<file path="src/rtl/if_fetch_if.sv">
// Fetch-unit bus bundle: redirect input, instruction-memory request/grant port, decode handoff.
// master = fetch unit side (drives imem_req/imem_addr and the inst_* outputs).
// slave  = environment side (memory plus decode/branch logic).
interface if_fetch_if;
  // redirect from execute
  logic        redirect;
  logic [31:0] redirect_pc;
  // instruction memory request/grant, in-order responses
  logic        imem_req;
  logic [31:0] imem_addr;
  logic        imem_gnt;
  logic        imem_rvalid;
  logic [31:0] imem_rdata;
  // decode handoff (valid/ready)
  logic        inst_valid;
  logic        inst_ready;
  logic [31:0] inst;
  logic [31:0] inst_pc;

  modport master (
    input  redirect, redirect_pc, imem_gnt, imem_rvalid, imem_rdata, inst_ready,
    output imem_req, imem_addr, inst_valid, inst, inst_pc
  );

  modport slave (
    output redirect, redirect_pc, imem_gnt, imem_rvalid, imem_rdata, inst_ready,
    input  imem_req, imem_addr, inst_valid, inst, inst_pc
  );
endinterface

</file>
<file path="src/rtl/if_fetch.sv">
// Instruction fetch: sequential word fetch over req/gnt, PC-tagged in-order buffer to decode.
// Latency: request one cycle after run/redirect; rvalid at edge N shows as inst_valid after N.
// Backpressure: outstanding + buffered capped at DEPTH; imem_req drops when the credit runs out.
// Ports: clk, reset_n (async active-low); bus (if_fetch_if.master) carries redirect,
//        imem_req/addr/gnt/rvalid/rdata and inst_valid/ready/inst/inst_pc.
module if_fetch #(
  parameter logic [31:0] BOOT_ADDR = 32'h0000_0000,
  parameter int unsigned DEPTH     = 4
) (
  input  logic       clk,
  input  logic       reset_n,
  if_fetch_if.master bus
);
  localparam int unsigned AW = $clog2(DEPTH);
  localparam int unsigned CW = AW + 1;
  localparam logic [CW:0] LIMIT = (CW+1)'(DEPTH);

  typedef struct packed {
    logic [31:0] pc;
    logic [31:0] word;
  } entry_t;

  entry_t          fifo_mem [DEPTH];
  logic [AW-1:0]   rd_ptr, wr_ptr;
  logic [CW-1:0]   count;
  logic [CW-1:0]   outstanding;
  logic [CW-1:0]   kill_cnt;
  logic            run;
  logic [31:0]     fetch_pc;
  logic [31:0]     resp_pc;

  logic [CW:0]     credit_used;
  logic            req;
  logic            grant;
  logic            rsp_ok;
  logic            push;
  logic            pop;
  logic            head_vld;
  logic [31:0]     target;
  logic            unused_bits;

  assign target      = {bus.redirect_pc[31:2], 2'b00};
  assign unused_bits = ^bus.redirect_pc[1:0];

  // Killed fetches still hold a credit until their response returns.
  assign credit_used = {1'b0, outstanding} + {1'b0, count};
  assign req         = run && !bus.redirect && (credit_used < LIMIT);
  assign grant       = req && bus.imem_gnt;

  // An rvalid with nothing outstanding (e.g. a late response after reset) is ignored.
  assign rsp_ok      = bus.imem_rvalid && (outstanding != '0);
  assign push        = rsp_ok && (kill_cnt == '0) && !bus.redirect;
  assign head_vld    = (count != '0);
  assign pop         = head_vld && bus.inst_ready && !bus.redirect;

  assign bus.imem_req   = req;
  assign bus.imem_addr  = fetch_pc;
  assign bus.inst_valid = head_vld;
  // Gated so the outputs read zero whenever the buffer is empty.
  assign bus.inst       = head_vld ? fifo_mem[rd_ptr].word : 32'h0;
  assign bus.inst_pc    = head_vld ? fifo_mem[rd_ptr].pc   : 32'h0;

  always_ff @(posedge clk or negedge reset_n) begin
    if (!reset_n) begin
      run         <= 1'b0;
      fetch_pc    <= BOOT_ADDR;
      resp_pc     <= BOOT_ADDR;
      outstanding <= '0;
      kill_cnt    <= '0;
      rd_ptr      <= '0;
      wr_ptr      <= '0;
      count       <= '0;
    end else begin
      run         <= 1'b1;
      // grant is forced low during redirect, so this holds in both branches
      outstanding <= outstanding + CW'(grant) - CW'(rsp_ok);
      if (bus.redirect) begin
        fetch_pc <= target;
        resp_pc  <= target;
        // everything still in flight after this edge is stale
        kill_cnt <= outstanding - CW'(rsp_ok);
        rd_ptr   <= wr_ptr;
        count    <= '0;
      end else begin
        if (grant) fetch_pc <= fetch_pc + 32'd4;
        if (push) begin
          resp_pc <= resp_pc + 32'd4;
          wr_ptr  <= wr_ptr + 1'b1;
        end
        if (rsp_ok && (kill_cnt != '0)) kill_cnt <= kill_cnt - 1'b1;
        if (pop) rd_ptr <= rd_ptr + 1'b1;
        count <= count + CW'(push) - CW'(pop);
      end
    end
  end

  // Storage needs no reset: head outputs are gated by count.
  always_ff @(posedge clk) begin
    if (push) fifo_mem[wr_ptr] <= {resp_pc, bus.imem_rdata};
  end
endmodule

</file>
<file path="src/flat_wrapper.sv">
// flat-port wrapper written by rule: the top's interface ports become plain ports
module if_fetch_flat 
#(
  parameter logic [31:0] BOOT_ADDR = 32'h0000_0000,
  parameter int unsigned DEPTH     = 4
)
  (clk, reset_n, bus_redirect, bus_redirect_pc, bus_imem_gnt, bus_imem_rvalid, bus_imem_rdata, bus_inst_ready, bus_imem_req, bus_imem_addr, bus_inst_valid, bus_inst, bus_inst_pc);
  if_fetch_if bus_i ();
  input  logic clk;
  input  logic reset_n;
  input wire logic [$bits(bus_i.redirect)-1:0] bus_redirect;
  input wire logic [$bits(bus_i.redirect_pc)-1:0] bus_redirect_pc;
  input wire logic [$bits(bus_i.imem_gnt)-1:0] bus_imem_gnt;
  input wire logic [$bits(bus_i.imem_rvalid)-1:0] bus_imem_rvalid;
  input wire logic [$bits(bus_i.imem_rdata)-1:0] bus_imem_rdata;
  input wire logic [$bits(bus_i.inst_ready)-1:0] bus_inst_ready;
  output wire logic [$bits(bus_i.imem_req)-1:0] bus_imem_req;
  output wire logic [$bits(bus_i.imem_addr)-1:0] bus_imem_addr;
  output wire logic [$bits(bus_i.inst_valid)-1:0] bus_inst_valid;
  output wire logic [$bits(bus_i.inst)-1:0] bus_inst;
  output wire logic [$bits(bus_i.inst_pc)-1:0] bus_inst_pc;
  assign bus_i.redirect = bus_redirect;
  assign bus_i.redirect_pc = bus_redirect_pc;
  assign bus_i.imem_gnt = bus_imem_gnt;
  assign bus_i.imem_rvalid = bus_imem_rvalid;
  assign bus_i.imem_rdata = bus_imem_rdata;
  assign bus_i.inst_ready = bus_inst_ready;
  assign bus_imem_req = bus_i.imem_req;
  assign bus_imem_addr = bus_i.imem_addr;
  assign bus_inst_valid = bus_i.inst_valid;
  assign bus_inst = bus_i.inst;
  assign bus_inst_pc = bus_i.inst_pc;
  if_fetch #(.BOOT_ADDR(BOOT_ADDR), .DEPTH(DEPTH)) u_core (.clk(clk), .reset_n(reset_n), .bus(bus_i));
endmodule
</file>
<file path="config.mk">
export PLATFORM = asap7
export DESIGN_NAME = if_fetch_flat
export DESIGN_NICKNAME = d
export VERILOG_FILES = /design/src/rtl/if_fetch_if.sv /design/src/rtl/if_fetch.sv /design/src/flat_wrapper.sv
export SDC_FILE = /design/constraint.sdc
export NUM_CORES = 1
export LEC_CHECK = 0
export BUFFER_PORTS_ARGS = -buffer_cell BUFx2_ASAP7_75t_R
export CAP_MARGIN = 30
export CORE_ASPECT_RATIO = 1.2
export CORE_MARGIN = 1.2
export CORE_UTILIZATION = 35
export CORNER = BC
export CTS_CLUSTER_SIZE = 12
export DETAILED_ROUTE_END_ITERATION = 12
export REMOVE_ABC_BUFFERS = 1
export SETUP_SLACK_MARGIN = 15.0
export SLEW_MARGIN = 25
export SYNTH_ARGS = -nofsm -noshare
export SYNTH_HDL_FRONTEND = slang
export SYNTH_SLANG_ARGS = --single-unit
</file>
<file path="constraint.sdc">
# times in ps, capacitances in fF
create_clock -name clk -period 572 [get_ports clk]
set_input_delay 28.6 -clock clk [delete_from_list [all_inputs] [get_ports clk]]
set_output_delay 28.6 -clock clk [all_outputs]
set_load 3 [all_outputs]
</file>
==> summary.md, run 1 <==
| Metric | Value |
|---|---|
| Ports | 168 |
| Clock Pin Slew Worst Setup and Hold Paths | 10 ps |
| First-pass DRT Iterations | 4 |
| Detail Placement HPWL | 3380 um |
| Total CTS buffers | 30 |
| Final min period | 378 ps |
| Vias | 16,800 |
| Post-CTS setup buffers | 0 |
| Max Slew Vio Count | 0 |
| Crit Path Class | flip-flop to output pin |
| Congestion Overflow GR | 0 |
| CTS sink count | 322 |
| Setup crit start kind | flip-flop |
| Remaining antenna violation count | 0 |
| Layout Nets | 2,251 |
| DR vias/cell | 7.02 |
| CTS tree | done |
| Synth area leaders | DFFHQNx1 31%, DFFASRHQNx1 12%, NAND2x1 7.6%, AO21x1 6.6%, OA211x2 6.3% |
| Diodes inserted | 0 |
| Rows | 104 |
| Total of max-cap violations | 0 |
| Yosys top cell area share | 30.9% |
| Clock root buffer | BUFx8 |
| Post-synth top flop | DFFHQNx1 |
| Worst slew pin tran | 204 ps |
| Largest net degree at the start of global routing | 69 |
| Post-synthesis adder-cell area fraction | 0.0871% |
| Vias in the first global route | 16,000 |
| Commonest non-fill, non-tap cell in the layout | BUFx2 |
| Clk Latency, worst-skew pair | 77 ps |
| Max Buffers Root-to-Sink | 3 |
| CORE AREA | 661 sq um |
| Initial Utilization | 35.4% |
| Area delta synth->final | 17.0% |
| Power per Cell Area | 15,600 nW/um^2 |
| #FFs+latches synth | 322 |
| Yosys warnings | 1 |
| # port buffers | 161 |
| Clock Power Share | 19.1% |
| Clock skew | 9.87 ps |
| Power Internal | 2.86 mW |
| Distinct cells, synth | 39 |
| Syn avg cell area | 0.131 sq um |
| Total power | 4.29 mW |
| Worst path arrival time | 350 ps |
| First-pass GRT wire length | 8270 um |
| Post-Syn Area | 234 sq um |
| Die Y | 30.7 um |
| Most frequent cells in the layout | 418 x BUFx2, 248 x DFFHQNx1, 204 x NAND2x1, 178 x AO21x1, 170 x INVx1 |
| Psw | 1.43 mW |
| Largest family of logic cells by synthesized area | compound AO/OA/AOI/OAI gates |
| Synth async-reset ratio | 23.0% |
| Routed len/inst | 2.22 um |
| Sequential-to-total area share from yosys stat | 42.8% |
| H-tree levels | 1 |
| Logic pwr share | 43.1% |
| All-layer global routing usage | 7.89% |
| Status | finished clean |
| Crit. End Element | output pin |
| FMAX | 2640 MHz |
| XOR/XNOR share of the synthesized area | 2.53% |
| Worst endpoint required time | 543 ps |
| RSZ-0062 raised after global routing | no |
| Post-Route WL | 5320 um |
| Final worst slack | 194 ps |
| Simple-gate share of the synthesized area | 21.4% |
| Die Area | 800 sq um |
| Global placement routability congestion | 0.541 |
| Worst VDD drop | 4.73 mV |
| Syn Inst Count | 1,793 |
| Finish-stage setup viols | 0 |
| Die width | 26.0 um |
| Flop pwr share | 37.8% |
| Pre-CTS setup slack | 229 ps |
| DRC | 0 |
| Synth area leader | DFFHQNx1 |
| DRT iter0 DRCs | 317 |
| LEAKAGE | 166 nW |
| Period utilization | 66.1% |
| Share of post-route cells with drive strength above 1 | 43.8% |
| Post_cts resized | 0 |
| Compound-cell area share of the yosys netlist | 24.4% |
| Switch share | 33.4% |
| Crit Path Max Fanout | 64 |
| Final Hold Viols | 0 |
| Worst slew margin | 36.3% |
| Hold Path Class | input pin to flip-flop |
synthesized netlist by cell type, types with 13 or more instances:
cell / instances
AND2x2: 155
AND3x1: 17
AO21x1: 178
AOI21x1: 58
BUFx2: 126
BUFx3: 18
DFFASRHQNx1: 74
DFFHQNx1: 248
INVx1: 170
NAND2x1: 204
NOR2x1: 78
OA211x2: 126
OA21x2: 133
OAI21x1: 13
OR3x1: 32
OR4x1: 33
XNOR2x2: 20
XOR2x2: 17
critical path, stage by stage, from the launching register on:
cell         delay (ps)
DFFASRHQNx1         104
BUFx6f               50
NAND2x1              25
OA211x2              23
OA21x2               16
BUFx2                16
sequential cells by signal (all words and copies together) (netlist names):
signal,cells
u_core.bus.imem_addr,30
u_core.count,3
u_core.fifo_mem,248
u_core.kill_cnt,3
u_core.outstanding,3
u_core.rd_ptr,2
u_core.resp_pc,30
u_core.run,1
u_core.wr_ptr,2
per-stage QoR:
stage / setup TNS (ps) / util [%] / cell area [sq um] / hold WS, ps / cells
after floorplan: -9585 / - / 225 / 11.7 / 1712
after global placement: 0 / 37.1 / 245 / 36.1 / 2104
after detailed placement: 0 / 37.1 / 245 / 36.5 / 2105
after CTS: 0 / 41.4 / 274 / 0.173 / 2394
after global routing: 0 / 41.5 / 274 / 0.604 / 2396
final: 0 / 41.5 / 274 / 3.40 / 2396
cells by family (layout without fill, tap and decap cells):
| group | after synthesis | in the layout |
|---|---|---|
| flip-flops | 322 | 322 |
| buffers and inverters | 329 | 647 |
| other | 2 | 79 |
| AO/OA/AOI/OAI | 547 | 547 |
| AND/OR/NAND/NOR | 555 | 555 |
| XOR/XNOR | 37 | 37 |
| adder cells (fa/ha/maj) | 1 | 1 |
area by class of cell:
| type | count | area, sq um |
|---|---|---|
| Clock buffer | 38 | 9.77 |
| Clock inverter | 2 | 0.437 |
| Fill cell | 3239 | 387 |
| Inverter | 171 | 7.49 |
| Multi-Input combinational cell | 1140 | 114 |
| Sequential cell | 322 | 100 |
| Tap cell | 208 | 6.07 |
| Tie cell | 79 | 3.46 |
| Timing Repair Buffer | 436 | 32.7 |
power by group through the flow:
stage	Sequential, mW	Combinational, mW	Clock (mW)
floorplan	1.70	1.42	0
global placement	1.64	1.77	0
detailed placement	1.65	1.78	0
CTS	1.62	1.87	0.826
global route	1.64	1.94	0.856
finish	1.62	1.85	0.818
routing by layer:
metal,part of all wire (%),global-route usage [%],wire length [um]
M4,8.0,1.63,424
M7,0,0,0
M3,50,16.8,2640
M2,40,18.4,2140
M5,2.0,1.26,108
M6,0,0,0
timing repair:
| action | CTS | global route |
|---|---|---|
| hold buffers | 249 | 0 |
| endpoints found under the setup margin | 0 | 0 |
| endpoints found under the hold margin | 224 | 0 |
final timing paths:
kind | start | endpoint | slack [ps] | cells past startpoint
min | bus_redirect_pc[10] | u_core.bus.imem_addr[10] | 3 | 5
max reg2reg | u_core.outstanding[1] | u_core.fifo_mem[0][62] | 218 | 5
max | u_core.rd_ptr[0] | bus_inst_pc[26] | 194 | 5
max in group asynchronous | reset_n | u_core.count[0] | 521 | 5
min in group asynchronous | reset_n | u_core.bus.imem_addr[27] | 7 | 5
min reg2reg | u_core.fifo_mem[2][38] | u_core.fifo_mem[2][38] | 36 | 1
No activity file was read; power rests on OpenSTA's default activity.
==> inputs of run 2 (changes only) <==
==> constraint.sdc (replaced) <==
# times in ps, capacitances in fF
create_clock -name clk -period 320 [get_ports clk]
set_input_delay 16 -clock clk [delete_from_list [all_inputs] [get_ports clk]]
set_output_delay 16 -clock clk [all_outputs]
set_load 3 [all_outputs]
==> summary.md, run 2 (synthesized netlist as in run 1, its figures left out) <==
| Metric | Value |
|---|---|
| Max Slew Vio Count | 0 (unchanged) |
| Total power | 7.74 mW (was 4.29 mW) |
| Area delta synth->final | 20.4% (was 17.0%) |
| Routed len/inst | 2.20 um (was 2.22 um) |
| Die Y | 30.7 um (unchanged) |
| Clock Pin Slew Worst Setup and Hold Paths | 10 ps (about the same) |
| # port buffers | 161 (unchanged) |
| WHS Path Cells | 6 (was 5) |
| First-pass DRT Iterations | 4 (unchanged) |
| Clock skew | 9.96 ps (was 9.87 ps) |
| Die width | 26.0 um (unchanged) |
| Total of max-cap violations | 0 (unchanged) |
| LEAKAGE | 171 nW (was 166 nW) |
| Remaining antenna violation count | 0 (unchanged) |
| Total CTS buffers | 30 (unchanged) |
| Worst path arrival time | 277 ps (was 350 ps) |
| Worst slew margin | 52.9% (was 36.3%) |
| Max Buffers Root-to-Sink | 3 (unchanged) |
| Initial Utilization | 35.4% (unchanged) |
| DRC | 0 (unchanged) |
| Global placement routability congestion | 0.536 (was 0.541) |
| Final Cell Area | 282 sq um (was 274 sq um) |
| DRT iter0 DRCs | 386 (was 317) |
| Largest register FFs | 248 (unchanged) |
| Share of post-route cells with drive strength above 1 | 46.2% (was 43.8%) |
| Vias | 17,300 (was 16,800) |
| Pre-CTS setup slack | 47.7 ps (was 229 ps) |
| Congestion Overflow GR | 0 (unchanged) |
| Final min period | 293 ps |
| Hold Startpoint | bus_redirect_pc[20] (was bus_redirect_pc[10]) |
| RSZ-0062 raised after global routing | no (unchanged) |
| Most flop-heavy register | u_core.fifo_mem (unchanged) |
| Power per Cell Area | 27,400 nW/um^2 (was 15,600 nW/um^2) |
| Clock root buffer | BUFx8 (unchanged) |
| Die Area | 800 sq um (unchanged) |
| Worst r2r path cells | 7 (was 5) |
| Crit Path Max Fanout | 50 (was 64) |
| Post-DP Area | 247 sq um (was 245 sq um) |
| Crit. End Element | output pin (unchanged) |
| Setup crit start kind | flip-flop (unchanged) |
| Clk Latency, worst-skew pair | 77 ps (about the same) |
| FMAX | 3420 MHz |
| Worst endpoint required time | 304 ps (was 543 ps) |
| Crit Path Class | flip-flop to output pin (unchanged) |
| Final Hold Viols | 0 (unchanged) |
| Fin cells | 2,496 (was 2,396) |
| CTS tree | done (unchanged) |
| Period utilization | 91.4% |
| Final setup TNS | 0 ps (unchanged) |
| Vias in the first global route | 16,700 (was 16,000) |
| Diodes inserted | 0 (unchanged) |
| All-layer global routing usage | 8.15% (was 7.89%) |
| Hold Path Class | input pin to flip-flop (unchanged) |
| Final worst slack | 27.4 ps (was 194 ps) |
| Layout Nets | 2,350 (was 2,251) |
| CORE AREA | 661 sq um (unchanged) |
| Largest net degree at the start of global routing | 64 (was 69) |
| Setup slack, reg-to-reg | 33 ps (was 218 ps) |
| Worst VDD drop | 7.93 mV (was 4.73 mV) |
| Post-layout util | 42.7% (was 41.5%) |
| Most frequent cells in the layout | 499 x BUFx2, 248 x DFFHQNx1, 204 x NAND2x1, 178 x AO21x1, 170 x INVx1 (was 418 x BUFx2, 248 x DFFHQNx1, 204 x NAND2x1, 178 x AO21x1, 170 x INVx1) |
| H-tree levels | 1 (unchanged) |
| Finish-stage setup viols | 0 (unchanged) |
| Detail Placement HPWL | 3490 um (was 3380 um) |
| DR vias/cell | 6.91 (was 7.02) |
| CTS sink count | 322 (unchanged) |
| Ports | 168 (unchanged) |
| FF-to-FF End | u_core.fifo_mem[0][3] (was u_core.fifo_mem[0][62]) |
| Placed insts | 2,119 (was 2,105) |
| Worst slew pin tran | 151 ps (was 204 ps) |
| Min Hold Slack | 2.60 ps (was 3.40 ps) |
| R2r startpoint | u_core.outstanding[1] (unchanged) |
| Rows | 104 (unchanged) |
| Post-Route WL | 5480 um (was 5320 um) |
| Commonest non-fill, non-tap cell in the layout | BUFx2 (unchanged) |
| First-pass GRT wire length | 8530 um (was 8270 um) |
| Status | finished clean (unchanged) |
| Worst Hold End | u_core.bus.imem_addr[20] (was u_core.bus.imem_addr[10]) |
[run 2: cell types whose count changed in the layout (fill, tap and decap cells not counted)]
cell and change:
BUFx10 -1, BUFx2 +81, BUFx4 +2, BUFx3 +10, BUFx6f +8
[run 2: worst max path at each step]
| stage | startpoint | to | slack (ps) |
|---|---|---|---|
| after floorplan | u_core.rd_ptr[0] | u_core.rd_ptr[0] | -399 |
| after global placement | u_core.outstanding[1] | u_core.fifo_mem[3][1] | 49 |
| after detailed placement | u_core.outstanding[1] | u_core.fifo_mem[3][1] | 48 |
| after CTS | u_core.count[0] | bus_inst_pc[25] | 17 |
| after global routing | u_core.rd_ptr[1] | bus_inst[13] | 17 |
| final | u_core.rd_ptr[0] | bus_inst[21] | 27 |
[run 2: where the power goes]
group,leakage [nW],internal (mW),switching (mW),total [mW]
registers,45.3,2.48,0.387,2.87
clock network,9.89,0.866,0.601,1.47
logic,116,1.81,1.59,3.40
total,171,5.16,2.58,7.74
[run 2: area by class of cell]
| type | count | area [sq um] |
|---|---|---|
| tap | 208 | 6.07 |
| clock buffer | 39 | 9.84 |
| tie | 79 | 3.46 |
| multi-input combinational | 1140 | 114 |
| timing repair buffer | 535 | 40.6 |
| sequential | 322 | 100 |
| fill | 3229 | 379 |
| clock inverter | 2 | 0.437 |
| inverter | 171 | 7.49 |
[run 2: repair_timing]
action / 4_1_cts / 5_1_grt
hold endpoints to repair: 244 / 1
gates resized for setup: 1 / 1
hold buffers: 328 / 1
pin swaps: 0 / 0
setup buffers: 4 / 3
setup endpoints to repair: 25 / 27
[run 2: critical path, stage by stage, from the launching register on]
cell and delay (ps):
DFFASRHQNx1 51, BUFx3 22, BUFx6f 19, NAND2x1 24, OA211x2 22, OA21x2 16
BUFx2 16
[run 2: routing by layer]
layer	global-route usage [%]	vias to the layer above	wire length [um]
M7	0	-	0
M6	0	0	0
M5	1.30	0	108
M4	2.06	94	473
M3	17.6	740	2770
M2	18.4	9587	2130
M1	-	6830	-
==> inputs of run 3 (changes only) <==
--- a/config.mk
+++ b/config.mk
@@ -5,6 +5,7 @@
 export SDC_FILE = /design/constraint.sdc
 export NUM_CORES = 1
 export LEC_CHECK = 0
+export ABC_AREA = 1
 export BUFFER_PORTS_ARGS = -buffer_cell BUFx2_ASAP7_75t_R
 export CAP_MARGIN = 30
 export CORE_ASPECT_RATIO = 1.2
@@ -13,6 +14,7 @@
 export CORNER = BC
 export CTS_CLUSTER_SIZE = 12
 export DETAILED_ROUTE_END_ITERATION = 12
+export RECOVER_POWER = 25
 export REMOVE_ABC_BUFFERS = 1
 export SETUP_SLACK_MARGIN = 15.0
 export SLEW_MARGIN = 25
==> summary.md, run 3 <==
| Metric | Value |
|---|---|
| DRT iter0 DRCs | 297 (was 386) |
| Switch share | 34.6% (was 33.3%) |
| # port buffers | 161 (unchanged) |
| Die Area | 810 sq um (was 800 sq um) |
| Clock skew | 10.5 ps (was 9.96 ps) |
| H-tree levels | 1 (unchanged) |
| FMAX | 3330 MHz (was 3420 MHz) |
| Total of max-cap violations | 0 (unchanged) |
| Max stage delay on crit path | 51 ps (about the same) |
| Die width | 26.2 um (was 26.0 um) |
| Rows | 105 (was 104) |
| Synth area leaders | DFFHQNx1 30%, DFFASRHQNx1 12%, AO21x1 12%, OA21x2 11%, NAND2x1 11% (was DFFHQNx1 31%, DFFASRHQNx1 12%, NAND2x1 7.6%, AO21x1 6.6%, OA211x2 6.3%) |
| Final min period | 300 ps (was 293 ps) |
| Status | finished clean (unchanged) |
| Yosys top cell area share | 30.5% (was 30.9%) |
| LEAKAGE | 168 nW (was 171 nW) |
| Commonest cells post-synth | 320 x AO21x1, 293 x NAND2x1, 252 x OA21x2, 248 x DFFHQNx1, 92 x INVx1 (was 248 x DFFHQNx1, 204 x NAND2x1, 178 x AO21x1, 170 x INVx1, 155 x AND2x2) |
| Min Hold Slack | 3.62 ps (was 2.60 ps) |
| Largest register FFs | 248 (unchanged) |
| First-pass GRT wire length | 8570 um (was 8530 um) |
| Crit Path Class | flip-flop to flip-flop (was flip-flop to output pin) |
| Period utilization | 93.9% (was 91.4%) |
| Worst Setup SP | u_core.outstanding[1] (was u_core.rd_ptr[0]) |
| Hold Path Class | input pin to flip-flop (unchanged) |
| Sequential-to-total area share from yosys stat | 42.3% (was 42.8%) |
| #FFs+latches synth | 322 (unchanged) |
| CTS sink count | 322 (unchanged) |
| Top-count cell post-synth | AO21x1 (was DFFHQNx1) |
| Most frequent CP cell | NAND2x1 |
| Clock Pin Slew Worst Setup and Hold Paths | 11 ps (was 10 ps) |
| Diodes inserted | 0 (unchanged) |
| Post-synth top flop | DFFHQNx1 (unchanged) |
| DRC | 0 (unchanged) |
| First-pass DRT Iterations | 4 (unchanged) |
| Hold Startpoint | bus_redirect_pc[3] (was bus_redirect_pc[20]) |
| Most flop-heavy register | u_core.fifo_mem (unchanged) |
| Critical path's top delay family | simple AND/OR/NAND/NOR gates (was buffers and inverters) |
| RSZ-0062 raised after global routing | yes (was no) |
| Largest net degree at the start of global routing | 81 (was 64) |
| Detail Placement HPWL | 3470 um (was 3490 um) |
| Congestion Overflow GR | 0 (unchanged) |
| Finish-stage setup viols | 0 (unchanged) |
| Initial Utilization | 35.3% (was 35.4%) |
| Final Hold Viols | 0 (unchanged) |
| Max Buffers Root-to-Sink | 3 (unchanged) |
| Max Slew Vio Count | 0 (unchanged) |
| Synth async-reset ratio | 23.0% (unchanged) |
| Slowest-stage cell, CP | AND3x1 (was DFFASRHQNx1) |
| WHS Path Cells | 6 (unchanged) |
| Worst r2r path cells | 9 (was 7) |
| Flop pwr share | 36.0% (was 37.1%) |
| Vias | 17,400 (was 17,300) |
| Post-Route WL | 5440 um (was 5480 um) |
| Total power | 7.91 mW (was 7.74 mW) |
| Routed len/inst | 2.19 um (was 2.20 um) |
| Commonest non-fill, non-tap cell in the layout | BUFx2 (unchanged) |
| Clock root buffer | BUFx8 (unchanged) |
| Post-Syn Area | 237 sq um (was 234 sq um) |
| Synth area leader | DFFHQNx1 (unchanged) |
| Syn avg cell area | 0.134 sq um (was 0.131 sq um) |
| R2r startpoint | u_core.outstanding[1] (unchanged) |
| CORE AREA | 672 sq um (was 661 sq um) |
| FILL cells | 3,278 (was 3,229) |
| Crit. End Element | flip-flop (was output pin) |
| Worst path arrival time | 363 ps (was 277 ps) |
| Die Y | 30.9 um (was 30.7 um) |
| Setup slack, reg-to-reg | 20 ps (was 33 ps) |
| Vias in the first global route | 16,700 (about the same) |
| Worst Hold End | u_core.resp_pc[3] (was u_core.bus.imem_addr[20]) |
| CP Cell Sequence | NAND2x1 > OAI21x1 > NOR2x1 > AND3x1 > NAND2x2 > BUFx24 > NAND2x1 > OA21x2 > BUFx2 (was BUFx3 > BUFx6f > NAND2x1 > OA211x2 > OA21x2 > BUFx2) |
| Syn Inst Count | 1,771 (was 1,793) |
| Share of post-route cells with drive strength above 1 | 39.5% (was 46.2%) |
| Clk Latency, worst-skew pair | 77 ps (about the same) |
| Most frequent cells in the layout | 492 x BUFx2, 320 x AO21x1, 293 x NAND2x1, 252 x OA21x2, 248 x DFFHQNx1 (was 499 x BUFx2, 248 x DFFHQNx1, 204 x NAND2x1, 178 x AO21x1, 170 x INVx1) |
| Yosys warnings | 1 (unchanged) |
| Global placement routability congestion | 0.539 (was 0.536) |
| Layout Nets | 2,338 (was 2,350) |
| CTS tree | done (unchanged) |
| CP Buf/Inv Count | 2 (was 3) |
| Clock Power Share | 18.7% (was 18.9%) |
| Power Internal | 5.17 mW (was 5.16 mW) |
| Crit Path Max Fanout | 66 (was 50) |
| Worst slew margin | 52.3% (was 52.9%) |
| Logic pwr share | 45.3% (was 44.0%) |
| Distinct cells, synth | 38 (was 39) |
| Ports | 168 (unchanged) |
| Psw | 2.74 mW (was 2.58 mW) |
| Worst VDD drop | 10.1 mV (was 7.93 mV) |
| All-layer global routing usage | 8.03% (was 8.15%) |
| Worst slew pin tran | 153 ps (was 151 ps) |
| Area delta synth->final | 19.9% (was 20.4%) |
| Setup crit start kind | flip-flop (unchanged) |
| Power per Cell Area | 27,800 nW/um^2 (was 27,400 nW/um^2) |
| DR vias/cell | 6.99 (was 6.91) |
| Worst endpoint required time | 383 ps (was 304 ps) |
| Remaining antenna violation count | 0 (unchanged) |
| FF-to-FF End | u_core.fifo_mem[2][23] (was u_core.fifo_mem[0][3]) |
| Total CTS buffers | 30 (unchanged) |
[run 3: cell types whose count changed after synthesis, moves of 20 or more]
| cell | change |
|---|---|
| NAND2x1 | +89 |
| OR3x1 | -30 |
| AND2x2 | -117 |
| OA211x2 | -124 |
| OAI21x1 | +45 |
| BUFx2 | -50 |
| NOR2x1 | -21 |
| AO21x1 | +142 |
| AOI21x1 | +25 |
| OR4x1 | -20 |
| OA21x2 | +119 |
| INVx1 | -78 |
[run 3: worst min-delay path, cell delays in order]
cell and delay (ps):
BUFx2 10, BUFx2 12, BUFx2 12, AND2x2 13, BUFx2 14, AO221x1 16
[run 3: layout make-up]
class	instances	area (sq um)	share of cell area (%)
tap	210	6.12	2.15
sequential	322	100	35.3
inverter	98	4.49	1.58
tie	79	3.46	1.21
multi-input combinational	1221	120	42.1
clock buffer	40	10.2	3.59
timing repair buffer	515	40.1	14.1
[run 3: power groups by stage]
| stage | clock network, mW | registers [mW] | logic, mW |
|---|---|---|---|
| 2_1_floorplan | 0 | 2.95 | 2.91 |
| 3_3_place_gp | 0 | 2.88 | 3.44 |
| 3_5_place_dp | 0 | 2.89 | 3.46 |
| 4_1_cts | 1.50 | 2.85 | 3.63 |
| 5_1_grt | 1.55 | 2.88 | 3.77 |
| 6_report | 1.48 | 2.85 | 3.59 |
[run 3: cell families after synthesis]
family | count (synthesis) | synth area share [%]
other | 2 | 0.0368
adders and majority gates | 1 | 0.0860
and+or+nand+nor | 464 | 18.1
AOI/OAI and AO/OA | 724 | 30.2
buffers and inverters | 226 | 7.14
xor gates and xnor gates | 32 | 2.16
DFF | 322 | 42.3
[run 3: timing repair]
| item | in CTS | in global routing |
|---|---|---|
| setup buffers | 0 | 0 |
| setup endpoints to repair | 13 | 20 |
| hold endpoints to repair | 230 | 0 |
| pin swaps | 0 | 0 |
| gates resized for setup | 1 | 4 |
| hold buffers | 320 | 0 |
[run 3: through the flow]
step	utilization (%)	setup WS, ps	cell area, sq um	TNS [ps]	std cells
floorplan	-	-404	228	-29846	1720
global placement	37.3	47.6	251	0	2124
detailed placement	37.3	46.6	251	0	2124
CTS	42.3	18.3	285	0	2484
global route	42.3	8.71	285	0	2485
finish	42.3	19.6	285	0	2485
[run 3: worst max-delay path by stage]
| stage | end | slack [ps] | depth (start not counted) |
|---|---|---|---|
| 3_5_place_dp | u_core.count[2] | 47 | 10 |
| 5_1_grt | u_core.fifo_mem[2][23] | 9 | 9 |
| 2_1_floorplan | bus_inst_pc[31] | -404 | 4 |
| 6_report | u_core.fifo_mem[2][23] | 20 | 9 |
| 3_3_place_gp | u_core.count[2] | 48 | 10 |
| 4_1_cts | bus_inst_pc[26] | 18 | 5 |
[run 3: metal layers]
layer	track usage (%)	up-vias	wire [um]
M4	1.96	102	448
M2	18.5	9689	2170
M6	0	0	0
M1	-	6825	-
M3	17.0	755	2720
M5	1.29	0	110
M7	0	-	0
